This design was run with modified .lib files in place of the original ASAP7 PDK's. Gate delays, capacitances and power were changed (see the excerpt below), so these are not the results of the original ASAP7. The PDK's .lef, .gds and wire RC files are unchanged.

File: config.mk
export PLATFORM = asap7
export DESIGN_NAME = time_set_controller
export DESIGN_NICKNAME = d
export VERILOG_FILES = /design/src/rtl/clock_pkg.sv /design/src/rtl/button_debounce.sv /design/src/rtl/time_set_controller.sv
export SDC_FILE = /design/constraint.sdc
export NUM_CORES = 1
export LEC_CHECK = 0
export BUFFER_PORTS_ARGS = -buffer_cell BUFx2_ASAP7_75t_R
export CAP_MARGIN = 20
export CORE_MARGIN = 1
export CORE_UTILIZATION = 55
export CORNER = TC
export CTS_CLUSTER_DIAMETER = 20
export DETAILED_ROUTE_END_ITERATION = 10
export PLACE_DENSITY = 0.72
export RECOVER_POWER = 25
export SKIP_CTS_REPAIR_TIMING = 1
export SYNTH_ARGS = -nofsm -noshare
export SYNTH_HDL_FRONTEND = slang
export SYNTH_SLANG_ARGS = --single-unit
export TC_NLDM_LIB_FILES = /design/modified/asap7sc7p5t_AO_RVT_TT_nldm_211120.lib /design/modified/asap7sc7p5t_INVBUF_RVT_TT_nldm_220122.lib /design/modified/asap7sc7p5t_OA_RVT_TT_nldm_211120.lib /design/modified/asap7sc7p5t_SIMPLE_RVT_TT_nldm_211120.lib /design/modified/asap7sc7p5t_SEQ_RVT_TT_nldm_220123.lib
File: constraint.sdc
# times in ps, capacitances in fF
create_clock -name clk -period 620 [get_ports clk]
set_input_delay 31 -clock clk [delete_from_list [all_inputs] [get_ports clk]]
set_output_delay 31 -clock clk [all_outputs]
set_load 5 [all_outputs]
File: src/rtl/clock_pkg.sv
// Shared types, limits and field arithmetic for the time-setting front panel.
package clock_pkg;

    localparam int MAX_HOURS   = 23;
    localparam int MAX_MINUTES = 59;
    localparam int HRS_W       = 5;
    localparam int MIN_W       = 7;

    typedef enum logic [1:0] {
        RUN,
        EDIT_HRS,
        EDIT_MIN,
        COMMIT
    } state_t;

    // Simultaneous up and down cancel out; wrap is by compare against the field maximum.
    function automatic logic [HRS_W-1:0] step_hours(input logic [HRS_W-1:0] v,
                                                    input logic up, input logic dn);
        logic [HRS_W-1:0] r;
        r = v;
        if (up && !dn)
            r = (v == HRS_W'(MAX_HOURS)) ? '0 : v + 1'b1;
        else if (dn && !up)
            r = (v == '0) ? HRS_W'(MAX_HOURS) : v - 1'b1;
        return r;
    endfunction

    function automatic logic [MIN_W-1:0] step_minutes(input logic [MIN_W-1:0] v,
                                                      input logic up, input logic dn);
        logic [MIN_W-1:0] r;
        r = v;
        if (up && !dn)
            r = (v == MIN_W'(MAX_MINUTES)) ? '0 : v + 1'b1;
        else if (dn && !up)
            r = (v == '0) ? MIN_W'(MAX_MINUTES) : v - 1'b1;
        return r;
    endfunction

    function automatic logic [HRS_W-1:0] clamp_hours(input logic [HRS_W-1:0] v);
        return (v > HRS_W'(MAX_HOURS)) ? '0 : v;
    endfunction

    function automatic logic [MIN_W-1:0] clamp_minutes(input logic [MIN_W-1:0] v);
        return (v > MIN_W'(MAX_MINUTES)) ? '0 : v;
    endfunction

endpackage

File: src/rtl/button_debounce.sv
// Raw push-button conditioner: 2-flop synchronizer, stability counter and a
// one-cycle press pulse on the accepted rising edge.
module button_debounce #(
    parameter int DEBOUNCE_CNT = 1000
) (
    input  logic clk,
    input  logic reset,
    input  logic btn,
    output logic level,
    output logic press
);

    localparam int CNT_W = $clog2(DEBOUNCE_CNT + 1);
    localparam logic [CNT_W-1:0] CNT_LAST = CNT_W'(DEBOUNCE_CNT - 1);

    logic             sync1_q, sync2_q;
    logic             level_q, level_d;
    logic             press_q, press_d;
    logic [CNT_W-1:0] cnt_q, cnt_d;

    // The count holds the number of consecutive samples that disagree with the accepted level.
    always_comb begin
        level_d = level_q;
        press_d = 1'b0;
        cnt_d   = '0;
        if (sync2_q != level_q) begin
            if (cnt_q >= CNT_LAST) begin
                level_d = sync2_q;
                press_d = sync2_q;
            end else begin
                cnt_d = cnt_q + 1'b1;
            end
        end
    end

    always_ff @(posedge clk or negedge reset) begin
        if (!reset) begin
            sync1_q <= 1'b0;
            sync2_q <= 1'b0;
            level_q <= 1'b0;
            press_q <= 1'b0;
            cnt_q   <= '0;
        end else begin
            sync1_q <= btn;
            sync2_q <= sync1_q;
            level_q <= level_d;
            press_q <= press_d;
            cnt_q   <= cnt_d;
        end
    end

    assign level = level_q;
    assign press = press_q;

endmodule

File: src/rtl/time_set_controller.sv
// Front-panel time-setting FSM: edits a shadow copy of the current time with
// debounced mode/inc/dec buttons and commits it with a held set strobe.
module time_set_controller
    import clock_pkg::*;
#(
    parameter int DEBOUNCE_CNT  = 1000,
    parameter int REPEAT_DELAY  = 50000,
    parameter int REPEAT_PERIOD = 10000,
    parameter int SET_HOLD      = 100000,
    parameter int TIMEOUT       = 5000000
) (
    input  logic             clk,
    input  logic             reset,
    input  logic             btn_mode,
    input  logic             btn_inc,
    input  logic             btn_dec,
    input  logic [HRS_W-1:0] cur_hours,
    input  logic [MIN_W-1:0] cur_minutes,
    output logic             set,
    output logic [HRS_W-1:0] set_hours,
    output logic [MIN_W-1:0] set_minutes,
    output logic             edit_hrs,
    output logic             edit_min
);

    localparam int RPT_W  = $clog2(REPEAT_DELAY + 1);
    localparam int HOLD_W = $clog2(SET_HOLD + 1);
    localparam int TMO_W  = $clog2(TIMEOUT + 1);
    localparam logic [RPT_W-1:0]  RPT_FIRE  = RPT_W'(REPEAT_DELAY);
    localparam logic [RPT_W-1:0]  RPT_RELD  = RPT_W'(REPEAT_DELAY - REPEAT_PERIOD);
    localparam logic [HOLD_W-1:0] HOLD_LAST = HOLD_W'(SET_HOLD);
    localparam logic [TMO_W-1:0]  TMO_LAST  = TMO_W'(TIMEOUT - 1);

    logic mode_level_unused, mode_press;
    logic inc_level, inc_press, dec_level, dec_press;

    button_debounce #(.DEBOUNCE_CNT(DEBOUNCE_CNT)) u_db_mode (
        .clk(clk), .reset(reset), .btn(btn_mode), .level(mode_level_unused), .press(mode_press)
    );
    button_debounce #(.DEBOUNCE_CNT(DEBOUNCE_CNT)) u_db_inc (
        .clk(clk), .reset(reset), .btn(btn_inc), .level(inc_level), .press(inc_press)
    );
    button_debounce #(.DEBOUNCE_CNT(DEBOUNCE_CNT)) u_db_dec (
        .clk(clk), .reset(reset), .btn(btn_dec), .level(dec_level), .press(dec_press)
    );

    state_t            state_q, state_d;
    logic [HRS_W-1:0]  hrs_q, hrs_d;
    logic [MIN_W-1:0]  min_q, min_d;
    logic              set_q, set_d;
    logic              edit_hrs_q, edit_hrs_d;
    logic              edit_min_q, edit_min_d;
    logic [RPT_W-1:0]  rpt_inc_q, rpt_inc_d, rpt_dec_q, rpt_dec_d;
    logic [HOLD_W-1:0] hold_q, hold_d;
    logic [TMO_W-1:0]  tmo_q, tmo_d;
    logic              editing, inc_fire, dec_fire, inc_step, dec_step;
    logic              any_press, timed_out;

    assign editing   = (state_q == EDIT_HRS) || (state_q == EDIT_MIN);
    assign inc_fire  = inc_level && (rpt_inc_q == RPT_FIRE);
    assign dec_fire  = dec_level && (rpt_dec_q == RPT_FIRE);
    assign inc_step  = editing && (inc_press || inc_fire);
    assign dec_step  = editing && (dec_press || dec_fire);
    assign any_press = mode_press || inc_press || dec_press;
    assign timed_out = !any_press && (tmo_q == TMO_LAST);

    // Auto-repeat: after the first fire the counter reloads so later fires are REPEAT_PERIOD apart.
    always_comb begin
        rpt_inc_d = '0;
        rpt_dec_d = '0;
        if (editing && inc_level)
            rpt_inc_d = inc_fire ? RPT_RELD : rpt_inc_q + 1'b1;
        if (editing && dec_level)
            rpt_dec_d = dec_fire ? RPT_RELD : rpt_dec_q + 1'b1;
    end

    always_comb begin
        state_d = state_q;
        hrs_d   = hrs_q;
        min_d   = min_q;
        set_d   = 1'b0;
        hold_d  = '0;
        tmo_d   = '0;
        if (editing && !any_press && (tmo_q != TMO_LAST))
            tmo_d = tmo_q + 1'b1;
        case (state_q)
            RUN: begin
                if (mode_press) begin
                    hrs_d   = clamp_hours(cur_hours);
                    min_d   = clamp_minutes(cur_minutes);
                    state_d = EDIT_HRS;
                end
            end
            EDIT_HRS: begin
                hrs_d = step_hours(hrs_q, inc_step, dec_step);
                if (mode_press)
                    state_d = EDIT_MIN;
                else if (timed_out)
                    state_d = RUN;
            end
            EDIT_MIN: begin
                min_d = step_minutes(min_q, inc_step, dec_step);
                if (mode_press)
                    state_d = COMMIT;
                else if (timed_out)
                    state_d = RUN;
            end
            COMMIT: begin
                // set rises one clock after entry so the shadow has settled first.
                if (hold_q == HOLD_LAST) begin
                    state_d = RUN;
                end else begin
                    set_d  = 1'b1;
                    hold_d = hold_q + 1'b1;
                end
            end
            default: state_d = RUN;
        endcase
        edit_hrs_d = (state_d == EDIT_HRS);
        edit_min_d = (state_d == EDIT_MIN);
    end

    always_ff @(posedge clk or negedge reset) begin
        if (!reset) begin
            state_q    <= RUN;
            hrs_q      <= '0;
            min_q      <= '0;
            set_q      <= 1'b0;
            edit_hrs_q <= 1'b0;
            edit_min_q <= 1'b0;
            rpt_inc_q  <= '0;
            rpt_dec_q  <= '0;
            hold_q     <= '0;
            tmo_q      <= '0;
        end else begin
            state_q    <= state_d;
            hrs_q      <= hrs_d;
            min_q      <= min_d;
            set_q      <= set_d;
            edit_hrs_q <= edit_hrs_d;
            edit_min_q <= edit_min_d;
            rpt_inc_q  <= rpt_inc_d;
            rpt_dec_q  <= rpt_dec_d;
            hold_q     <= hold_d;
            tmo_q      <= tmo_d;
        end
    end

    assign set         = set_q;
    assign set_hours   = hrs_q;
    assign set_minutes = min_q;
    assign edit_hrs    = edit_hrs_q;
    assign edit_min    = edit_min_q;

endmodule
File: asap7_excerpts/config.mk
# Some lines of asap7/config.mk
# A value set with ?= is a default, which the design's own settings replace.
export DONT_USE_CELLS          = *x1p*_ASAP7* *xp*_ASAP7*
export DONT_USE_CELLS          += SDF* ICG*
export IO_PLACER_H             ?= M4
export IO_PLACER_V             ?= M5
export PLACE_DENSITY ?= 0.60
export MIN_ROUTING_LAYER       ?= M2
export MIN_CLK_ROUTING_LAYER   ?= M4
export MAX_ROUTING_LAYER       ?= M7
File: asap7_excerpts/tech.lef
# Some lines of asap7/lef/asap7_tech_1x_201209.lef
LAYER M2
  TYPE ROUTING ;
  DIRECTION HORIZONTAL ;
  WIDTH 0.018 ;
  PITCH 0.045 0.036 ;
END M2
LAYER M3
  TYPE ROUTING ;
  DIRECTION VERTICAL ;
  PITCH 0.036 ;
  WIDTH 0.018 ;
END M3
LAYER M4
  TYPE ROUTING ;
  DIRECTION HORIZONTAL ;
  PITCH 0.048 ;
  WIDTH 0.024 ;
END M4
LAYER M5
  TYPE ROUTING ;
  DIRECTION VERTICAL ;
  PITCH 0.048 ;
  WIDTH 0.024 ;
END M5
LAYER M6
  TYPE ROUTING ;
  DIRECTION HORIZONTAL ;
  PITCH 0.064 ;
  WIDTH 0.032 ;
END M6
LAYER M7
  TYPE ROUTING ;
  DIRECTION VERTICAL ;
  PITCH 0.064 ;
  WIDTH 0.032 ;
  TYPE ROUTING ;
  DIRECTION VERTICAL ;
END M7
# Some lines of asap7/lef/asap7sc7p5t_28_R_1x_220121a.lef
SITE asap7sc7p5t
  CLASS CORE ;
  SIZE 0.054 BY 0.270 ;
END asap7sc7p5t
File: asap7_excerpts/setRC.tcl
# Some lines of asap7/setRC.tcl
# kohm/um and fF/um, for estimates until the routed wires are extracted.
set_layer_rc -layer M2 -resistance 4.62311E-02 -capacitance 1.84542E-01
set_layer_rc -layer M3 -resistance 3.63251E-02 -capacitance 1.53955E-01
set_layer_rc -layer M4 -resistance 2.03083E-02 -capacitance 1.89434E-01
set_layer_rc -layer M5 -resistance 1.93005E-02 -capacitance 1.71593E-01
set_layer_rc -layer M6 -resistance 1.18619E-02 -capacitance 1.76146E-01
set_layer_rc -layer M7 -resistance 1.25311E-02 -capacitance 1.47030E-01
set_wire_rc -signal -resistance 3.23151E-02 -capacitance 1.73323E-01
set_wire_rc -clock -resistance 5.13971E-02 -capacitance 1.44549E-01
File: asap7_excerpts/modified/cells.lib
/* modified .lib: these are not the original PDK's values */
/* Excerpt of the modified library that the flow read. It holds, for a selection of cell families,
   the type with the most total area after synthesis (run 1). Some cells of the worst setup path
   after synthesis (run 1) are included. Some of that path's arcs have their delay table, with only
   the index points near the path's slews and loads. The other tables are samples, cut to their
   first index points. Units and nominal conditions, the same in each file, are given once.
   Everything else is left out. */
/* /design/modified/asap7sc7p5t_AO_RVT_TT_nldm_211120.lib (modified) */
library (asap7sc7p5t_AO_RVT_TT_nldm_211120) {
  delay_model : table_lookup;
  capacitive_load_unit (1,ff);
  leakage_power_unit : "1pW";
  time_unit : "1ps";
  voltage_unit : "1V";
  nom_voltage : 0.7;
  lu_table_template (delay_template_7x7_x1) {
    variable_1 : input_net_transition;
    variable_2 : total_output_net_capacitance;
  }
  cell (AO21x1_ASAP7_75t_R) {
    area : 0.08748;
    leakage_power () {
      value : 167.44;
    }
    pin (Y) {
      direction : output;
      function : "(A1 * A2) + (B)";
      max_capacitance : 46.08;
      timing () {
        related_pin : "A1";
        timing_sense : positive_unate;
        timing_type : combinational;
        cell_rise (delay_template_7x7_x1) {
          index_1 ("5, 10, 20");
          index_2 ("0.72, 1.44, 2.88");
          values ( \
            "13.2945, 15.9039, 20.6454", \
            "14.1779, 16.786, 21.5232", \
            "15.8006, 18.4114, 23.1582" \
          );
        }
      }
    }
    pin (A1) {
      direction : input;
      capacitance : 0.689471;
      rise_capacitance : 0.689471;
      fall_capacitance : 0.678874;
    }
    pin (A2) {
      direction : input;
      capacitance : 0.706825;
      rise_capacitance : 0.706825;
      fall_capacitance : 0.706316;
    }
    pin (B) {
      direction : input;
      capacitance : 0.707714;
      rise_capacitance : 0.699992;
      fall_capacitance : 0.707714;
    }
  }
}
/* /design/modified/asap7sc7p5t_INVBUF_RVT_TT_nldm_220122.lib (modified) */
library (asap7sc7p5t_INVBUF_RVT_TT_nldm_211120) {
  lu_table_template (delay_template_7x7_x1) {
    variable_1 : input_net_transition;
    variable_2 : total_output_net_capacitance;
  }
  cell (BUFx2_ASAP7_75t_R) {
    area : 0.0729;
    leakage_power () {
      value : 150.069;
    }
    pin (Y) {
      direction : output;
      function : "A";
      max_capacitance : 92.16;
      timing () {
        related_pin : "A";
        timing_sense : positive_unate;
        timing_type : combinational;
        cell_rise (delay_template_7x7_x1) {
          index_1 ("5, 10");
          index_2 ("1.44, 2.88");
          values ( \
            "8.74094, 10.4523", \
            "9.65848, 11.3339" \
          );
        }
      }
    }
    pin (A) {
      direction : input;
      capacitance : 0.560993;
      rise_capacitance : 0.560993;
      fall_capacitance : 0.560941;
    }
  }
  cell (INVx1_ASAP7_75t_R) {
    area : 0.04374;
    leakage_power () {
      value : 41.9502;
    }
    pin (Y) {
      direction : output;
      function : "!A";
      max_capacitance : 46.08;
      timing () {
        related_pin : "A";
        timing_sense : negative_unate;
        timing_type : combinational;
        cell_rise (delay_template_7x7_x1) {
          index_1 ("5, 10");
          index_2 ("0.72, 1.44, 2.88");
          values ( \
            "4.00615, 5.70792, 9.03379", \
            "5.04563, 6.73722, 10.0415" \
          );
        }
      }
    }
    pin (A) {
      direction : input;
      capacitance : 0.700519;
      rise_capacitance : 0.700519;
      fall_capacitance : 0.700201;
    }
  }
}
/* /design/modified/asap7sc7p5t_OA_RVT_TT_nldm_211120.lib (modified) */
library (asap7sc7p5t_OA_RVT_TT_nldm_211120) {
  lu_table_template (delay_template_7x7_x1) {
    variable_1 : input_net_transition;
    variable_2 : total_output_net_capacitance;
  }
  cell (OAI21x1_ASAP7_75t_R) {
    area : 0.11664;
    leakage_power () {
      value : 131.68;
    }
    pin (Y) {
      direction : output;
      function : "(!A1 * !A2) + (!B)";
      max_capacitance : 46.08;
      timing () {
        related_pin : "A1";
        timing_sense : negative_unate;
        timing_type : combinational;
        cell_rise (delay_template_7x7_x1) {
          index_1 ("5, 10");
          index_2 ("0.72, 1.44, 2.88");
          values ( \
            "6.50891, 8.30428, 11.8674", \
            "7.46462, 9.27801, 12.8637" \
          );
        }
      }
    }
    pin (A1) {
      direction : input;
      capacitance : 1.49062;
      rise_capacitance : 1.49062;
      fall_capacitance : 1.47005;
    }
    pin (A2) {
      direction : input;
      capacitance : 1.27635;
      rise_capacitance : 1.27635;
      fall_capacitance : 1.27625;
    }
    pin (B) {
      direction : input;
      capacitance : 1.67592;
      rise_capacitance : 1.67306;
      fall_capacitance : 1.67592;
    }
  }
}
/* /design/modified/asap7sc7p5t_SIMPLE_RVT_TT_nldm_211120.lib (modified) */
library (asap7sc7p5t_SIMPLE_RVT_TT_nldm_211120) {
  lu_table_template (delay_template_7x7_x1) {
    variable_1 : input_net_transition;
    variable_2 : total_output_net_capacitance;
  }
  power_lut_template (power_template_7x7_x1) {
    variable_1 : input_transition_time;
    variable_2 : total_output_net_capacitance;
  }
  cell (AND3x1_ASAP7_75t_R) {
    area : 0.08748;
    leakage_power () {
      value : 107.813;
    }
    pin (Y) {
      direction : output;
      function : "(A * B * C)";
      max_capacitance : 46.08;
      internal_power () {
        related_pin : "C";
        rise_power (power_template_7x7_x1) {
          index_1 ("5, 10");
          index_2 ("0.72, 1.44, 2.88");
          values ( \
            "0.177877, 0.185636, 0.193976", \
            "0.172028, 0.179432, 0.187821" \
          );
        }
      }
    }
    pin (A) {
      direction : input;
      capacitance : 0.589755;
      rise_capacitance : 0.589102;
      fall_capacitance : 0.589755;
    }
    pin (B) {
      direction : input;
      capacitance : 0.553015;
      rise_capacitance : 0.553015;
      fall_capacitance : 0.541101;
    }
    pin (C) {
      direction : input;
      capacitance : 0.55229;
      rise_capacitance : 0.55229;
      fall_capacitance : 0.539277;
    }
  }
  cell (AND3x2_ASAP7_75t_R) {
    area : 0.10206;
    pin (Y) {
      direction : output;
      function : "(A * B * C)";
      max_capacitance : 92.16;
      timing () {
        related_pin : "B";
        timing_sense : positive_unate;
        timing_type : combinational;
        cell_rise (delay_template_7x7_x1) {
          index_1 ("10, 20, 40");
          index_2 ("1.44, 2.88");
          values ( \
            "26.4441, 30.2944", \
            "28.5564, 32.3903", \
            "32.5643, 36.4158" \
          );
        }
      }
    }
    pin (A) {
      direction : input;
      capacitance : 0.590458;
      rise_capacitance : 0.589166;
      fall_capacitance : 0.590458;
    }
    pin (B) {
      direction : input;
      capacitance : 0.550805;
      rise_capacitance : 0.550805;
      fall_capacitance : 0.539369;
    }
    pin (C) {
      direction : input;
      capacitance : 0.584114;
      rise_capacitance : 0.584114;
      fall_capacitance : 0.571866;
    }
  }
  cell (NAND2x1_ASAP7_75t_R) {
    area : 0.08748;
    leakage_power () {
      value : 105.833;
    }
    pin (Y) {
      direction : output;
      function : "(!A) + (!B)";
      max_capacitance : 46.08;
      timing () {
        related_pin : "B";
        timing_sense : negative_unate;
        timing_type : combinational;
        cell_rise (delay_template_7x7_x1) {
          index_1 ("10, 20");
          index_2 ("0.72, 1.44, 2.88");
          values ( \
            "9.34904, 12.1151, 17.5189", \
            "12.2437, 15.4375, 20.8394" \
          );
        }
      }
      internal_power () {
        related_pin : "B";
        rise_power (power_template_7x7_x1) {
          index_1 ("5, 10");
          index_2 ("0.72, 1.44, 2.88");
          values ( \
            "0.209407, 0.217737, 0.224483", \
            "0.201168, 0.207695, 0.215244" \
          );
        }
      }
    }
    pin (A) {
      direction : input;
      capacitance : 1.44567;
      rise_capacitance : 1.44567;
      fall_capacitance : 1.3928;
    }
    pin (B) {
      direction : input;
      capacitance : 1.44588;
      rise_capacitance : 1.44371;
      fall_capacitance : 1.44588;
    }
  }
  cell (NOR2x1_ASAP7_75t_R) {
    area : 0.08748;
    leakage_power () {
      value : 97.6547;
    }
    pin (Y) {
      direction : output;
      function : "(!A * !B)";
      max_capacitance : 46.08;
      timing () {
        related_pin : "A";
        timing_sense : negative_unate;
        timing_type : combinational;
        cell_rise (delay_template_7x7_x1) {
          index_1 ("5, 10");
          index_2 ("0.72, 1.44, 2.88");
          values ( \
            "5.22283, 6.80169, 9.91205", \
            "6.06898, 7.66029, 10.7868" \
          );
        }
      }
    }
    pin (A) {
      direction : input;
      capacitance : 1.14155;
      rise_capacitance : 1.09867;
      fall_capacitance : 1.14155;
    }
    pin (B) {
      direction : input;
      capacitance : 1.15959;
      rise_capacitance : 1.15959;
      fall_capacitance : 1.15677;
    }
  }
  cell (OR3x1_ASAP7_75t_R) {
    area : 0.08748;
    leakage_power () {
      value : 107.677;
    }
    pin (Y) {
      direction : output;
      function : "(A) + (B) + (C)";
      max_capacitance : 46.08;
      timing () {
        related_pin : "C";
        timing_sense : positive_unate;
        timing_type : combinational;
        cell_fall (delay_template_7x7_x1) {
          index_1 ("10, 20");
          index_2 ("0.72, 1.44, 2.88");
          values ( \
            "15.7, 17.6422, 20.8553", \
            "16.8278, 18.7673, 21.9671" \
          );
        }
      }
    }
    pin (A) {
      direction : input;
      capacitance : 0.66249;
      rise_capacitance : 0.66249;
      fall_capacitance : 0.660141;
    }
    pin (B) {
      direction : input;
      capacitance : 0.619429;
      rise_capacitance : 0.606752;
      fall_capacitance : 0.619429;
    }
    pin (C) {
      direction : input;
      capacitance : 0.61975;
      rise_capacitance : 0.60589;
      fall_capacitance : 0.61975;
    }
  }
  cell (OR4x1_ASAP7_75t_R) {
    area : 0.10206;
    pin (Y) {
      direction : output;
      function : "(A) + (B) + (C) + (D)";
      max_capacitance : 46.08;
      timing () {
        related_pin : "D";
        timing_sense : positive_unate;
        timing_type : combinational;
        cell_fall (delay_template_7x7_x1) {
          index_1 ("20, 40");
          index_2 ("2.88, 5.76");
          values ( \
            "27.1217, 33.0861", \
            "28.9398, 34.9024" \
          );
        }
      }
    }
    pin (A) {
      direction : input;
      capacitance : 0.667716;
      rise_capacitance : 0.667716;
      fall_capacitance : 0.663598;
    }
    pin (B) {
      direction : input;
      capacitance : 0.618078;
      rise_capacitance : 0.606003;
      fall_capacitance : 0.618078;
    }
    pin (C) {
      direction : input;
      capacitance : 0.61351;
      rise_capacitance : 0.601472;
      fall_capacitance : 0.61351;
    }
    pin (D) {
      direction : input;
      capacitance : 0.6353;
      rise_capacitance : 0.621367;
      fall_capacitance : 0.6353;
    }
  }
  cell (OR5x1_ASAP7_75t_R) {
    area : 0.11664;
    pin (Y) {
      direction : output;
      function : "(A) + (B) + (C) + (D) + (E)";
      max_capacitance : 46.08;
      timing () {
        related_pin : "D";
        timing_sense : positive_unate;
        timing_type : combinational;
        cell_fall (delay_template_7x7_x1) {
          index_1 ("20, 40");
          index_2 ("1.44, 2.88, 5.76");
          values ( \
            "28.2812, 32.2118, 38.6151", \
            "30.205, 34.124, 40.5281" \
          );
        }
      }
    }
    pin (A) {
      direction : input;
      capacitance : 0.57866;
      rise_capacitance : 0.57866;
      fall_capacitance : 0.577133;
    }
    pin (B) {
      direction : input;
      capacitance : 0.526027;
      rise_capacitance : 0.513135;
      fall_capacitance : 0.526027;
    }
    pin (C) {
      direction : input;
      capacitance : 0.524167;
      rise_capacitance : 0.510905;
      fall_capacitance : 0.524167;
    }
    pin (D) {
      direction : input;
      capacitance : 0.524872;
      rise_capacitance : 0.511886;
      fall_capacitance : 0.524872;
    }
    pin (E) {
      direction : input;
      capacitance : 0.566657;
      rise_capacitance : 0.55273;
      fall_capacitance : 0.566657;
    }
  }
  cell (TIEHIx1_ASAP7_75t_R) {
    area : 0.04374;
    leakage_power () {
      value : 1.06097;
    }
    pin (H) {
      direction : output;
      function : "1";
    }
  }
  cell (XOR2x2_ASAP7_75t_R) {
    area : 0.16038;
    leakage_power () {
      value : 284.761;
    }
    pin (Y) {
      direction : output;
      function : "(A * !B) + (!A * B)";
      max_capacitance : 92.16;
      timing () {
        related_pin : "A";
        timing_sense : positive_unate;
        timing_type : combinational;
        when : "!B";
        cell_rise (delay_template_7x7_x1) {
          index_1 ("5, 10");
          index_2 ("1.44, 2.88, 5.76");
          values ( \
            "11.6466, 13.6219, 17.0071", \
            "12.2566, 14.2304, 17.6156" \
          );
        }
      }
    }
    pin (A) {
      direction : input;
      capacitance : 1.19709;
      rise_capacitance : 1.09089;
      fall_capacitance : 1.19709;
    }
    pin (B) {
      direction : input;
      capacitance : 1.26364;
      rise_capacitance : 1.26364;
      fall_capacitance : 1.25364;
    }
  }
}
/* /design/modified/asap7sc7p5t_SEQ_RVT_TT_nldm_220123.lib (modified) */
library (asap7sc7p5t_SEQ_RVT_TT_nldm_220123) {
  lu_table_template (delay_template_7x7) {
    variable_1 : input_net_transition;
    variable_2 : total_output_net_capacitance;
  }
  power_lut_template (passive_power_template_7x1) {
    variable_1 : input_transition_time;
  }
  cell (DFFASRHQNx1_ASAP7_75t_R) {
    area : 0.37908;
    leakage_power () {
      value : 227.958;
    }
    pin (QN) {
      direction : output;
      function : "IQN";
      max_capacitance : 46.08;
      timing () {
        related_pin : "CLK";
        timing_sense : non_unate;
        timing_type : rising_edge;
        cell_fall (delay_template_7x7) {
          index_1 ("5, 10");
          index_2 ("2.88, 5.76");
          values ( \
            "39.6575, 47.5807", \
            "40.6778, 48.601" \
          );
        }
      }
    }
    pin (CLK) {
      direction : input;
      capacitance : 0.59714;
      rise_capacitance : 0.59714;
      fall_capacitance : 0.594814;
      internal_power () {
        when : "(!D * !RESETN * !SETN * !QN)";
        rise_power (passive_power_template_7x1) {
          index_1 ("5, 10");
          values ( \
            "0.459264, 0.454266" \
          );
        }
      }
    }
    pin (D) {
      direction : input;
      capacitance : 0.724566;
      rise_capacitance : 0.724566;
      fall_capacitance : 0.720794;
    }
    pin (RESETN) {
      direction : input;
      capacitance : 0.954329;
      rise_capacitance : 0.954329;
      fall_capacitance : 0.951148;
    }
    pin (SETN) {
      direction : input;
      capacitance : 1.39249;
      rise_capacitance : 1.38964;
      fall_capacitance : 1.39249;
    }
    ff (IQN,IQNN) {
      clear : "!SETN";
      clocked_on : "CLK";
      next_state : "!D";
      preset : "!RESETN";
    }
  }
}
(results with the modified .lib)
* Cells and area after synthesis (run 1), for the excerpt's cell types *
instances and area
  cell type                      count  area (sq um)
  DFFASRHQNx1                    131    49.659
  AND3x1                         97     8.486
  NAND2x1                        68     5.949
  OR3x1                          50     4.374
  OAI21x1                        22     2.566
  XOR2x2                         16     2.566
  INVx1                          55     2.406
  NOR2x1                         21     1.837
  OR4x1                          17     1.735
  AO21x1                         17     1.487
  BUFx2                          19     1.385
  OR5x1                          9      1.050
  AND3x2                         2      0.204
  TIEHIx1                        1      0.044
  types not in the excerpt (20)  159    17.729
  total                          684    101.477

* Worst setup path after synthesis (run 1), arc by arc *
Ideal clock, no wire load.

start of the path
  kind = reg2reg
  launch clock arrival = 0.0 ps

arcs
  cell type    timing arc  transitions  slew at the input (ps)  fanout  output load (fF)  cell delay (ps)
  DFFASRHQNx1  CLK->QN     rise->fall   0.0                     5       4.19              42.2
  OR5x1        E->Y        fall->fall   27.4                    5       4.30              36.3
  OR5x1        D->Y        fall->fall   22.0                    5       3.76              34.3
  OR5x1        E->Y        fall->fall   20.1                    5       4.16              35.4
  OR4x1        D->Y        fall->fall   21.5                    5       3.82              29.2
  OR3x1        C->Y        fall->fall   18.8                    2       1.99              19.8
  NAND2x1      B->Y        fall->rise   11.1                    1       0.55              9.0
  AND3x2       B->Y        rise->rise   13.6                    1       0.72              25.3

at the end point
  arrival = 231.6 ps
  data required time = 608.6 ps
  path slack = 376.9 ps

(results with the modified .lib)
==> results.md, run 1 <==
Synth:
- Of the post-synthesis cell area, the dominant cell type holds 0.4894.
- The post-synthesis register bit count is 131.
- DFFASRHQNx1_ASAP7_75t_R takes more of the synthesized area than any other cell.
- The sequential fraction of the synthesis area is 0.4894.
- The simple logic cell fraction of the synthesized area is 0.3167.
- After synthesis, the most frequently instantiated cells are 131 x DFFASRHQNx1_ASAP7_75t_R, 97 x AND3x1_ASAP7_75t_R, 68 x NAND2x1_ASAP7_75t_R, 55 x INVx1_ASAP7_75t_R, 50 x OR3x1_ASAP7_75t_R.
- The share of synthesized registers carrying an async set or reset is 1.000.
- By area the synthesized netlist is led by DFFASRHQNx1_ASAP7_75t_R 49%, AND3x1_ASAP7_75t_R 8.4%, NAND2x1_ASAP7_75t_R 5.9%.
- The count of yosys warnings during synthesis is 1.
- The number of distinct library cells after synthesis is 34.
- The share of the synthesized area in compound gates (AO/OA/AOI/OAI) was 0.1092.
- The most used standard cell by instance count after synthesis is DFFASRHQNx1_ASAP7_75t_R.
- After synthesis, the largest family of logic cells by area is simple AND/OR/NAND/NOR gates.
- Synthesis produced a netlist whose cell count is 684.
- The area share of fa/ha/maj cells after synthesis is 0.
- The average instance in the mapped netlist occupies 0.1484 sq um.
- The xor-xnor portion of the synthesized cell area is 0.04440.
- In this run the cell area of the synthesized design comes to 101.5 sq um.
- For this run, the leading register cell type out of synthesis is DFFASRHQNx1_ASAP7_75t_R.

Final layout:
- The final antenna diode count is 0.
- In the final layout, the multi-input gates occupy between 40 and 50 sq um.
- The number of inserted filler cells in the final layout is 919.
- The ratio of cells with drive above 1 in the final layout is 0.2309.
- In the final layout, flip-flops and latches occupy ~50 sq um.
- The area growth from synthesis to layout is 15.09%.
- At the end of the flow, the number of nets in the layout was 866.
- The finished layout holds 962 standard cells, fillers aside.

Clock tree:
- Clock tree synthesis selected as its root buffer the cell BUFx4_ASAP7_75t_R.
- TritonCTS built the clock tree.
- At the later pin of the worst-skew pair, clock insertion delay measures 42 ps.
- Clock tree synthesis found a total of 131 sinks.
- TritonCTS created 17 clock buffers.
- The clock passes through at most 2 buffers.
- Clock-pin slew was measured on the worst setup and hold paths at 10 ps.
- The number of H-tree branching levels is 4.

Detailed routing:
- The first routing iteration left between 150 and 200 violations.
- The average via count per standard cell is 7.091.
- Before antenna repair, the detailed router went through 4 iterations.
- In this run the remaining antenna-violating nets after routing total 0.
- The total DRC errors in the routed layout is 0.
- The post-detailed-routing wire length is 1717 um.
- Detailed routing inserted a total of 6822 vias.
- The routed wire length per instance is 1.785 um.

Placed design:
- The cell total after placement is 924.
- The congestion estimate from routability-driven global placement came to 0.5672.
- The number of buffers inserted by port buffering is 31.
- The final HPWL from detailed placement is 1239 um.

Hold path:
- The startpoint identified for the worst hold timing path is btn_dec.
- The path class of the lowest-slack min-delay path is input pin to flop.

Die:
- The core area is around 180 sq um.
- After floorplanning, the core was divided into 50 placement rows.
- The die extent in y is 15.58 um.
- The starting utilization of the core area is 0.5546.
- The floorplan die area is 242.8 sq um.
- The die is 15.58 um wide.
- The number of I/O pins is 32.

Setup path:
- The number of buffers and inverters on the critical path is 0.
- On the worst path, the slowest cell contributes a delay of 49 ps.
- In this design, the largest share of critical-path delay is due to simple AND/OR/NAND/NOR gates.
- Traced cell by cell, the critical path runs through NOR2x1 > AND4x1 > AND3x2 > AO21x1 > AND5x1 > AO221x1 > AO221x1.
- STA classifies the critical path startpoint as a flop.
- The most frequent cell on the critical path is AO221x1_ASAP7_75t_R.
- The required time at the worst-slack endpoint is approximately 650 ps.
- The critical path is of the flop to flop type.
- The arrival time of the worst setup path is 304 ps.
- The worst setup path startpoint is u_db_inc.level.
- On the critical path, the stage with the largest delay is an instance of DFFASRHQNx1_ASAP7_75t_R.
- STA classifies the critical path endpoint as a flop.
- In this run the worst path has a maximum fanout of 11.
- The startpoint identified for the worst register-to-register timing path is u_db_inc.level.
- For flop-to-flop paths, the worst setup slack is 344 ps.

Global route:
- The maximum number of pins on one net before global-route repair is just under 80.
- The global router's overall resource usage is 0.08833.
- The first global-routing pass estimated between 2000 and 3000 um of wire.
- The number of global-route vias before repair is 6249.
- Global routing finished with a remaining overflow of 0.

Timing:
- The worst slew margin relative to its limit is 0.1752.
- The clock period could shrink to approximately 280 ps.
- Setup repair after global routing left no endpoint under its margin.
- The final hold violation count is 0.
- In the finished design, the share of the clock period the worst path needs comes to 0.4452.
- The setup TNS after final layout is 0 ps.
- The max-slew violation count was 0.
- The worst clock skew on the final layout is 4.162 ps.
- Setup violations remaining at the end of the flow were counted as 0.
- The achievable frequency is 3623 MHz.
- For the pin with the worst max-slew slack, the measured transition is 263.9 ps.

Flow run:
- Across the run, the number of max-cap violations was 0.

Power:
- The analysis attributes to cell leakage a power of 0.08890 uW.
- VDD sags by at most 3.200 mV.
- Dividing total power by cell area gives a power density of 5704 nW/um^2.

Outcome:
- The run finished with clean final reports.
worst paths after layout:
check | cells after the start | endpoint
worst max-delay path | 7 | set_minutes[1]
worst min-delay path | 3 | u_db_dec.sync1_q
worst max register to register | 7 | set_minutes[1]
worst min register to register | 1 | u_db_mode.sync2_q
max in group asynchronous | 2 | set_minutes[0]
min in group asynchronous | 1 | set
metrics by stage:
stage          hold WS (ps)    util  total power, uW  cell area (sq um)  setup WS, ps
2_1_floorplan         18.51       -            273.0              107.2         376.9
3_3_place_gp          27.25  0.6057            282.9              110.8         352.7
3_5_place_dp          27.36  0.6057            283.1              110.8         349.6
4_1_cts              -11.30  0.6363            668.4              116.4         346.3
5_1_grt               4.024  0.6382            678.2              116.8         336.6
6_report              5.891  0.6382            666.2              116.8         344.0
cell type report:
| type | instances | area share |
|---|---|---|
| clock buffers | 23 | 0.04045 |
| clock inverters | 9 | 0.007366 |
| inverters | 55 | 0.02060 |
| multi-input cells | 475 | 0.4086 |
| flip-flops and latches | 131 | 0.4252 |
| well taps | 100 | 0.02497 |
| tie cells | 131 | 0.04906 |
| repair buffers | 38 | 0.02372 |
kinds of logic after synthesis:
family	Yosys count
XOR/XNOR	28
buffers and inverters	77
AO/OA/AOI/OAI	93
flip-flops	131
AND/OR/NAND/NOR	354
other	1
power by group:
| part | total, uW | switching, uW | internal, uW |
|---|---|---|---|
| clock | 386 | 128 | 258 |
| sequential | 254 | 2.33 | 251 |
| combinational | 26.2 | 17.4 | 8.81 |
| total | 666 | 147 | 519 |
sequential cells by signal (all words and copies together), names as in the netlist, 2 cells and up:
name	flops
state_q	2
set_hours	5
u_db_dec.cnt_q	10
tmo_q	23
rpt_inc_q	16
rpt_dec_q	16
u_db_inc.cnt_q	10
set_minutes	7
u_db_mode.cnt_q	10
hold_q	17
tightest hold or removal path, stage by stage:
cell and delay, ps:
BUFx2_ASAP7_75t_R 8, BUFx2_ASAP7_75t_R 8, BUFx2_ASAP7_75t_R 8
cell usage in the layout, fill, tap and decap left out, types with 2 or more instances in the layout:
| cell | Yosys | routed |
|---|---|---|
| AND2x2_ASAP7_75t_R | 38 | 38 |
| AND3x1_ASAP7_75t_R | 97 | 97 |
| AND3x2_ASAP7_75t_R | 2 | 2 |
| AND4x1_ASAP7_75t_R | 16 | 16 |
| AND5x1_ASAP7_75t_R | 4 | 4 |
| AO211x2_ASAP7_75t_R | 2 | 2 |
| AO21x1_ASAP7_75t_R | 17 | 17 |
| AO221x1_ASAP7_75t_R | 7 | 7 |
| AO32x1_ASAP7_75t_R | 3 | 3 |
| AOI211x1_ASAP7_75t_R | 4 | 4 |
| AOI21x1_ASAP7_75t_R | 2 | 2 |
| AOI22x1_ASAP7_75t_R | 5 | 5 |
| BUFx10_ASAP7_75t_R | 0 | 16 |
| BUFx16f_ASAP7_75t_R | 0 | 3 |
| BUFx2_ASAP7_75t_R | 19 | 38 |
| BUFx4_ASAP7_75t_R | 0 | 2 |
| BUFx6f_ASAP7_75t_R | 0 | 2 |
| DFFASRHQNx1_ASAP7_75t_R | 131 | 131 |
| INVx1_ASAP7_75t_R | 55 | 55 |
| INVx3_ASAP7_75t_R | 0 | 2 |
| INVx5_ASAP7_75t_R | 0 | 7 |
| NAND2x1_ASAP7_75t_R | 68 | 68 |
| NAND3x1_ASAP7_75t_R | 2 | 2 |
| NOR2x1_ASAP7_75t_R | 21 | 21 |
| OA211x2_ASAP7_75t_R | 10 | 10 |
| OA21x2_ASAP7_75t_R | 16 | 16 |
| OA22x2_ASAP7_75t_R | 4 | 4 |
| OAI21x1_ASAP7_75t_R | 22 | 22 |
| OR2x2_ASAP7_75t_R | 28 | 28 |
| OR3x1_ASAP7_75t_R | 50 | 50 |
| OR4x1_ASAP7_75t_R | 17 | 17 |
| OR5x1_ASAP7_75t_R | 9 | 9 |
| TIEHIx1_ASAP7_75t_R | 1 | 131 |
| XNOR2x2_ASAP7_75t_R | 11 | 11 |
| XOR2x2_ASAP7_75t_R | 16 | 16 |
metal layers:
| metal | track usage | wire [um] |
|---|---|---|
| M7 | 0 | 0 |
| M5 | 0.02226 | 31 |
| M2 | 0.1990 | 656 |
| M3 | 0.1869 | 911 |
| M6 | 0 | 0 |
| M4 | 0.02302 | 118 |
Note: power is estimated with default switching activity, not from simulation.
==> run 2: changes to the inputs <==
==> constraint.sdc (replaced) <==
# times in ps, capacitances in fF
create_clock -name clk -period 280 [get_ports clk]
set_input_delay 14 -clock clk [delete_from_list [all_inputs] [get_ports clk]]
set_output_delay 14 -clock clk [all_outputs]
set_load 5 [all_outputs]
(results with the modified .lib)
==> run 2 against run 1 <==
Non-clock buffer count is 26 higher; count of clock-buffer cells in the layout is 1 lower; via count is 2.4% higher; utilization is 1.6 points higher; sequential cell count stayed put; clock skew is 0.88 ps higher; final cell count is 2.7% higher; first-iteration DRC count is 20% lower; sequential share of layout area is 1.0 points lower; worst hold slack worse by 2.5 ps; worst setup slack worse by 320 ps; critical endpoint is now tmo_q[21].
==> results.md, run 2 (synthesis gave the netlist of run 1 again) <==
Setup path:
- The capturing element type of the critical path is a flop (unchanged).
- The highest net fanout along the worst path is 5 (was 11).
- The library cell contributing the largest single delay on the critical path is DFFASRHQNx1_ASAP7_75t_R (unchanged).
- The largest delay contributor family on the critical path is simple AND/OR/NAND/NOR gates (unchanged).
- The type of the worst setup path was flop to flop (unchanged).
- Sequence of cells on the critical path: OR5x1 > OR5x1 > OR5x1 > OR4x1 > OR3x1 > NAND2x1 > AND3x2 (was NOR2x1 > AND4x1 > AND3x2 > AO21x1 > AND5x1 > AO221x1 > AO221x1).
- The longest individual stage delay on the worst path is 45 ps (was 49 ps).
- The number of buffers and inverters on the critical path is 0 (unchanged).
- The required time at the worst-slack endpoint came to 310 ps (was 648 ps).
- The arrival time of the worst setup path came to 285 ps (was 304 ps).
- The type of origin of the critical path is a flop (unchanged).
- The most frequent cell on the critical path is OR5x1_ASAP7_75t_R (was AO221x1_ASAP7_75t_R).

Die:
- The number of I/O pins came to 32 (unchanged).
- The starting utilization of the core area came to 0.5546 (unchanged).
- The die extent in y came to 15.58 um (unchanged).
- The core area was 183.0 sq um (unchanged).
- The row count came to 50 (unchanged).
- The floorplan die area is 242.8 sq um (unchanged).
- The floorplan die width was 15.58 um (unchanged).

Final layout:
- Regs by FF count: tmo_q (23), hold_q (17) (unchanged).
- The ratio of cells with drive above 1 in the final layout is 0.2534 (was 0.2309).
- The register name with the most flops is tmo_q (unchanged).
- The final core utilization came to 0.6542 (was 0.6382).
- The layout net count is 892 (was 866).
- The flip-flop count of the largest register after layout is 23 (unchanged).
- The count of placed standard cells in the final layout, fillers left out is 988 (was 962).
- Leading cell types in the layout, fill and taps excluded: 131 x DFFASRHQNx1_ASAP7_75t_R, 131 x TIEHIx1_ASAP7_75t_R, 97 x AND3x1_ASAP7_75t_R, 68 x NAND2x1_ASAP7_75t_R, 55 x INVx1_ASAP7_75t_R (unchanged).
- The area growth from synthesis to layout is 17.96% (was 15.09%).
- The final antenna diode count is 0 (unchanged).

Global route:
- The global router's overall resource usage is 0.08911 (was 0.08833).
- The first-pass GRT wire length is 2901 um (was 2871 um).
- The maximum number of pins on one net before global-route repair is 50 (was 79).
- The global route total overflow is 0 (unchanged).
- The number of global-route vias before repair is 6300 (was 6249).

Power:
- The switching share of power is 0.2263 (was 0.2214).
- The internal power is 1169 uW (was 518.6 uW).
- The ratio of total power to cell area came to 12630 nW/um^2 (was 5704 nW/um^2).
- The largest voltage drop on the vdd net is 6.540 mV (was 3.200 mV).
- The net switching power figure is 342.0 uW (was 147.5 uW).
- The combinational fraction of design power is 0.042 (was 0.039).
- The leakage component of the power is 0.09271 uW (was 0.08890 uW).
- The share of total power in the clock network is 0.586 (was 0.580).
- The sequential power share is 0.372 (was 0.381).

Timing:
- The minimum period implied by the final worst setup slack is 254.6 ps (was 276.0 ps).
- The setup TNS after final layout is 0 ps (unchanged).
- The share of the clock period used by the worst path after layout is 0.9093 (was 0.4452).
- The worst slew margin relative to its limit is 0.5318 (was 0.1752).
- The final setup violation count is 0 (unchanged).
- The max-slew violation count was 0 (unchanged).
- The worst clock skew on the final layout is 5.038 ps (was 4.162 ps).
- Setup repair after global routing missed its margin: false (unchanged).
- The final hold violation count is 0 (unchanged).
- The worst slack on hold paths came to 3.369 ps (was 5.891 ps).
- The achievable frequency was 3928 MHz (was 3623 MHz).
- The transition time at the pin with the least slew margin came to 149.8 ps (was 263.9 ps).

Outcome:
- Run status: finished clean (unchanged).

Flow run:
- The max-cap check violation count came to 0 (unchanged).

Detailed routing:
- The count of nets left with antenna violations after detail routing is 0 (unchanged).
- The average via count per standard cell is 7.072 (was 7.091).
- The routed wire length per instance was 1.791 um (was 1.785 um).
- The total DRC errors in the routed layout is 0 (unchanged).
- The violation count after the first detailed-routing iteration is 156 (was 194).
- The number of iterations in the first detailed-routing pass came to 4 (unchanged).
- The post-detailed-routing wire length is 1770 um (was 1717 um).
- The total via count after detailed routing is 6987 (was 6822).

Clock tree:
- The root cell of the clock tree is BUFx4_ASAP7_75t_R (unchanged).
- The clock insertion delay at the later pin of the skew report is 43 ps (was 42 ps).
- The total CTS buffers is 17 (unchanged).
- The number of clock sinks came to 131 (unchanged).
- The CTS tree is done (unchanged).
- The clock edge transition at the registers on the reported setup and hold paths is 9 ps (was 10 ps).
- The maximum buffer depth of the clock tree was 2 (unchanged).
- The number of H-tree branching levels is 4 (unchanged).

Hold path:
- The path class of the lowest-slack min-delay path is input pin to flop (unchanged).

Placed design:
- The number of buffers inserted by port buffering is 31 (unchanged).
- The final HPWL from detailed placement came to 1275 um (was 1239 um).
- The cell total after placement was 935 (was 924).
- The routability congestion estimate from global placement came to 0.5850 (was 0.5672).
## run 2: changes by cell type in the layout (fill, tap and decap cells not counted), sizes merged
cell	change
BUF	+25
CKINVDC	+3
INV	-2
## run 2: per-layer routing
| layer | vias to the layer above | routed length (um) | global-route usage |
|---|---|---|---|
| M7 | - | 0 | 0 |
| M6 | 2 | 0 | 0 |
| M5 | 2 | 31 | 0.02076 |
| M4 | 38 | 156 | 0.02834 |
| M3 | 405 | 952 | 0.1907 |
| M2 | 3907 | 629 | 0.1949 |
| M1 | 2633 | - | - |
## run 2: metrics by stage
stage          power [uW]  area [sq um]  setup slack [ps]
3_3_place_gp        626.7         111.9             30.53
5_1_grt              1540         119.7             20.33
4_1_cts              1514         118.3             26.30
6_report             1512         119.7             25.39
3_5_place_dp        627.6         111.9             28.49
2_1_floorplan       604.4         107.2             36.95
## run 2: final timing paths
kind	from	endpoint	slack, ps	depth (start not counted)
min in group asynchronous	reset	hold_q[8]	6	3
max in group asynchronous	reset	u_db_dec.sync1_q	170	4
setup reg to reg	tmo_q[0]	tmo_q[21]	25	7
hold reg to reg	u_db_dec.sync1_q	u_db_dec.sync2_q	27	1
hold / removal	cur_minutes[3]	set_minutes[3]	3	4
setup / recovery	tmo_q[0]	tmo_q[21]	25	7
## run 2: cell type report
type | count | area (sq um)
Tie cell | 131 | 5.730
Clock buffer | 22 | 4.753
Multi-Input combinational cell | 475 | 47.72
Sequential cell | 131 | 49.66
Inverter | 55 | 2.406
Clock inverter | 10 | 1.706
Timing Repair Buffer | 64 | 4.811
Fill cell | 908 | 63.28
Tap cell | 100 | 2.916
## run 2: power groups by stage
stage / clock (uW) / combinational [uW] / sequential (uW)
2_1_floorplan: 0 / 34.4 / 570
3_3_place_gp: 0 / 56.6 / 570
3_5_place_dp: 0 / 57.2 / 570
4_1_cts: 894 / 57.4 / 562
5_1_grt: 911 / 67.3 / 562
6_report: 886 / 64.1 / 562
## run 2: worst reg2reg max path: stages, from the launching register on
cell and delay [ps]:
DFFASRHQNx1_ASAP7_75t_R 45, OR5x1_ASAP7_75t_R 38, OR5x1_ASAP7_75t_R 36, OR5x1_ASAP7_75t_R 37, OR4x1_ASAP7_75t_R 31, OR3x1_ASAP7_75t_R 21, NAND2x1_ASAP7_75t_R 10, AND3x2_ASAP7_75t_R 26
==> run 3: changes to the inputs <==
--- a/config.mk
+++ b/config.mk
@@ -5,9 +5,10 @@
 export SDC_FILE = /design/constraint.sdc
 export NUM_CORES = 1
 export LEC_CHECK = 0
+export ABC_AREA = 1
 export BUFFER_PORTS_ARGS = -buffer_cell BUFx2_ASAP7_75t_R
 export CAP_MARGIN = 20
-export CORE_MARGIN = 1
+export CORE_MARGIN = 1.2
 export CORE_UTILIZATION = 55
 export CORNER = TC
 export CTS_CLUSTER_DIAMETER = 20
(results with the modified .lib)
==> run 3 against run 2 <==
The run now ends with hold timing unresolved; clock power shrank 7.4%; maximum frequency grew 24%; sequential share of layout area down 3.1 points; sequential power is 1% higher; synthesized area rose by 10%; critical path depth is 1 higher.
==> results.md, run 3 <==
Synth:
- The sequential fraction of the synthesis area came to 0.4439 (was 0.4894).
- The area share of the largest cell type after synthesis is 0.4439 (was 0.4894).
- The post-synth design cell area is 111.9 sq um (was 101.5 sq um).
- The post-synthesis register bit count was 131 (unchanged).
- The largest family of logic cells by synthesized area is simple AND/OR/NAND/NOR gates (unchanged).
- The area share of fa/ha/maj cells after synthesis is 0 (unchanged).
- The number of distinct library cells after synthesis was 34 (unchanged).
- The share of the synthesized area in compound gates (AO/OA/AOI/OAI) is 0.09709 (was 0.1092).
- Top cells by area, synth: DFFASRHQNx1_ASAP7_75t_R 44%, NOR2x1_ASAP7_75t_R 8.9%, AND3x1_ASAP7_75t_R 5.0% (was DFFASRHQNx1_ASAP7_75t_R 49%, AND3x1_ASAP7_75t_R 8.4%, NAND2x1_ASAP7_75t_R 5.9%).
- Top cells by count, synth: 131 x DFFASRHQNx1_ASAP7_75t_R, 116 x INVx1_ASAP7_75t_R, 114 x NOR2x1_ASAP7_75t_R, 64 x AND3x1_ASAP7_75t_R, 61 x OR3x1_ASAP7_75t_R (was 131 x DFFASRHQNx1_ASAP7_75t_R, 97 x AND3x1_ASAP7_75t_R, 68 x NAND2x1_ASAP7_75t_R, 55 x INVx1_ASAP7_75t_R, 50 x OR3x1_ASAP7_75t_R).
- The simple logic cell fraction of the synthesized area is 0.3451 (was 0.3167).
- The number of instances in the synthesized netlist is 805 (was 684).
- The most used standard cell by instance count after synthesis is DFFASRHQNx1_ASAP7_75t_R (unchanged).
- The cell type contributing the most total cell area after synthesis is DFFASRHQNx1_ASAP7_75t_R (unchanged).
- The count of yosys warnings during synthesis came to 1 (unchanged).
- The xor-xnor portion of the synthesized cell area is 0.05174 (was 0.04440).
- The predominant post-synthesis flop cell is DFFASRHQNx1_ASAP7_75t_R (unchanged).
- The share of synthesized registers carrying an async set or reset is 1.000 (unchanged).
- The mean instance size in the synthesized netlist was 0.1390 sq um (was 0.1484 sq um).

Die:
- The floorplan die width is 16.66 um (was 15.58 um).
- The row count was 52 (was 50).
- The number of I/O pins came to 32 (unchanged).
- The core area is 199.4 sq um (was 183.0 sq um).
- The die extent in y is 16.66 um (was 15.58 um).
- The starting utilization of the core area is 0.5611 (was 0.5546).
- The floorplan die area came to 277.6 sq um (was 242.8 sq um).

Timing:
- The worst clock skew on the final layout is 3.927 ps (was 5.038 ps).
- The transition time at the pin with the least slew margin is 172.2 ps (was 149.8 ps).
- The final hold violation count is 7 (was 0).
- The achievable frequency is 4876 MHz (was 3928 MHz).
- The final setup violation count came to 0 (unchanged).
- The share of the clock period used by the worst path after layout is 0.7325 (was 0.9093).
- The max-slew violation count came to 0 (unchanged).
- The setup TNS after final layout is 0 ps (unchanged).
- Setup repair after global routing missed its margin: false (unchanged).
- The worst slew margin relative to its limit is 0.4619 (was 0.5318).
- The worst slack on hold paths is -11.63 ps (was 3.369 ps).
- The minimum period implied by the final worst setup slack is 205.1 ps (was 254.6 ps).

Clock tree:
- The CTS tree was done (unchanged).
- The clock insertion delay at the later pin of the skew report is 42 ps (was 43 ps).
- The clock edge transition at the registers on the reported setup and hold paths was 9 ps (about the same).
- The total CTS buffers was 17 (unchanged).
- The maximum buffer depth of the clock tree is 2 (unchanged).
- The number of clock sinks is 131 (unchanged).
- The root cell of the clock tree is BUFx4_ASAP7_75t_R (unchanged).
- The number of H-tree branching levels came to 4 (unchanged).

Flow run:
- The max-cap check violation count was 0 (unchanged).

Final layout:
- Leading cell types in the layout, fill and taps excluded: 131 x DFFASRHQNx1_ASAP7_75t_R, 131 x TIEHIx1_ASAP7_75t_R, 116 x INVx1_ASAP7_75t_R, 114 x NOR2x1_ASAP7_75t_R, 64 x AND3x1_ASAP7_75t_R (was 131 x DFFASRHQNx1_ASAP7_75t_R, 131 x TIEHIx1_ASAP7_75t_R, 97 x AND3x1_ASAP7_75t_R, 68 x NAND2x1_ASAP7_75t_R, 55 x INVx1_ASAP7_75t_R).
- The flip-flop count of the largest register after layout is 23 (unchanged).
- The area growth from synthesis to layout came to 15.55% (was 17.96%).
- The layout net count came to 1015 (was 892).
- The count of placed standard cells in the final layout, fillers left out is 1115 (was 988).
- The final antenna diode count is 0 (unchanged).
- Regs by FF count: tmo_q (23), hold_q (17) (unchanged).
- The register name with the most flops is tmo_q (unchanged).
- The ratio of cells with drive above 1 in the final layout is 0.2206 (was 0.2534).

Setup path:
- The required time at the worst-slack endpoint is 309 ps (was 310 ps).
- The worst reg-to-reg path cell count is 8 (was 7).
- The type of origin of the critical path is a flop (unchanged).
- The capturing element type of the critical path was a flop (unchanged).
- The type of the worst setup path is flop to flop (unchanged).
- The highest net fanout along the worst path is 9 (was 5).
- The arrival time of the worst setup path is 234 ps (was 285 ps).
- The worst setup slack for register-to-register paths is 75 ps (was 25 ps).

Outcome:
- Run status: finished with violations (was finished clean).
- The checks that failed: hold timing.

Detailed routing:
- The total DRC errors in the routed layout came to 0 (unchanged).
- The average via count per standard cell is 6.491 (was 7.072).
- The routed wire length per instance came to 1.584 um (was 1.791 um).
- The total via count after detailed routing was 7237 (was 6987).
- The violation count after the first detailed-routing iteration came to 109 (was 156).
- The post-detailed-routing wire length came to 1766 um (was 1770 um).
- The number of iterations in the first detailed-routing pass is 4 (unchanged).
- The count of nets left with antenna violations after detail routing is 0 (unchanged).

Placed design:
- The number of buffers inserted by port buffering is 31 (unchanged).
- The routability congestion estimate from global placement came to 0.5678 (was 0.5850).
- The final HPWL from detailed placement is 1321 um (was 1275 um).
- The cell total after placement was 1067 (was 935).

Power:
- The largest voltage drop on the vdd net is 5.528 mV (was 6.540 mV).
- The leakage component of the power came to 0.09901 uW (was 0.09271 uW).
- The ratio of total power to cell area is 11260 nW/um^2 (was 12630 nW/um^2).

Global route:
- The maximum number of pins on one net before global-route repair is 49 (was 50).
- The number of global-route vias before repair is 6624 (was 6300).
- The global route total overflow is 0 (unchanged).
- The global router's overall resource usage is 0.08075 (was 0.08911).
- The first-pass GRT wire length is 3021 um (was 2901 um).

Hold path:
- The path class of the lowest-slack min-delay path is input pin to async pin (was input pin to flop).
-- run 3: changes by cell type after synthesis, sizes merged, moves of 13 or more --
| cell | previous run | this run |
|---|---|---|
| AND2 | 38 | 15 |
| AND3 | 99 | 64 |
| BUF | 22 | 9 |
| INV | 55 | 131 |
| NAND2 | 69 | 47 |
| NOR2 | 21 | 132 |
| NOR3 | 1 | 24 |
-- run 3: stage by stage --
step / utilization / instance area, sq um / setup slack [ps] / power, uW
detailed placement: 0.6148 / 122.6 / 79.52 / 638.0
global placement: 0.6148 / 122.6 / 81.65 / 637.7
global route: 0.6483 / 129.3 / 67.16 / 1487
CTS: 0.6426 / 128.1 / 76.13 / 1461
floorplan: - / 117.6 / 93.16 / 613.8
finish: 0.6483 / 129.3 / 74.90 / 1455
-- run 3: path summary, 6_finish.rpt --
kind | startpoint | end
worst max-delay path | state_q[1] | rpt_inc_q[14]
worst min-delay path | reset | hold_q[9]
worst max register to register | state_q[1] | rpt_inc_q[14]
worst min register to register | u_db_mode.sync1_q | u_db_mode.sync2_q
max in group asynchronous | reset | u_db_mode.sync2_q
min in group clk | cur_hours[4] | set_hours[4]
-- run 3: worst max-delay path: stages (launching register included) --
cell,delay (ps)
DFFASRHQNx1_ASAP7_75t_R,48
INVx1_ASAP7_75t_R,19
NOR2x2_ASAP7_75t_R,17
NOR2x2_ASAP7_75t_R,15
NOR2x2_ASAP7_75t_R,15
INVx2_ASAP7_75t_R,10
AO21x1_ASAP7_75t_R,33
AO21x1_ASAP7_75t_R,24
NOR2x1_ASAP7_75t_R,6
-- run 3: cells by family (layout without fill, tap and decap cells) --
group                     after synthesis  in the layout
DFF                                   131            131
and+or+nand+nor                       395            395
AOI/OAI and AO/OA                     102            102
other                                   1            131
xor gates and xnor gates               36             36
buffers and inverters                 140            216
-- run 3: area by class of cell --
cell class | count | area, sq um
fillers | 1117 | 70.13
well taps | 104 | 3.033
tie cells | 131 | 5.730
repair buffers | 53 | 4.039
inverters | 131 | 6.007
flip-flops and latches | 131 | 49.66
multi-input cells | 533 | 55.26
clock inverters | 9 | 1.079
clock buffers | 23 | 4.461
-- run 3: where the power goes --
part           switching (uW)  internal [uW]  total (uW)
Clock                     280            540         820
Combinational            41.5           24.1        65.7
Sequential               4.08            565         569
Total                     325           1130        1460
-- run 3: layer usage --
metal  up-vias  routed length [um]  share of wire  track usage
M7           -                   0              0            0
M6           0                   0              0            0
M5           0                  30          0.017      0.01797
M4          36                 129          0.073      0.02319
M3         297                 880           0.50       0.1573
M2        4050                 726           0.41       0.1974
M1        2854                   -              -            -
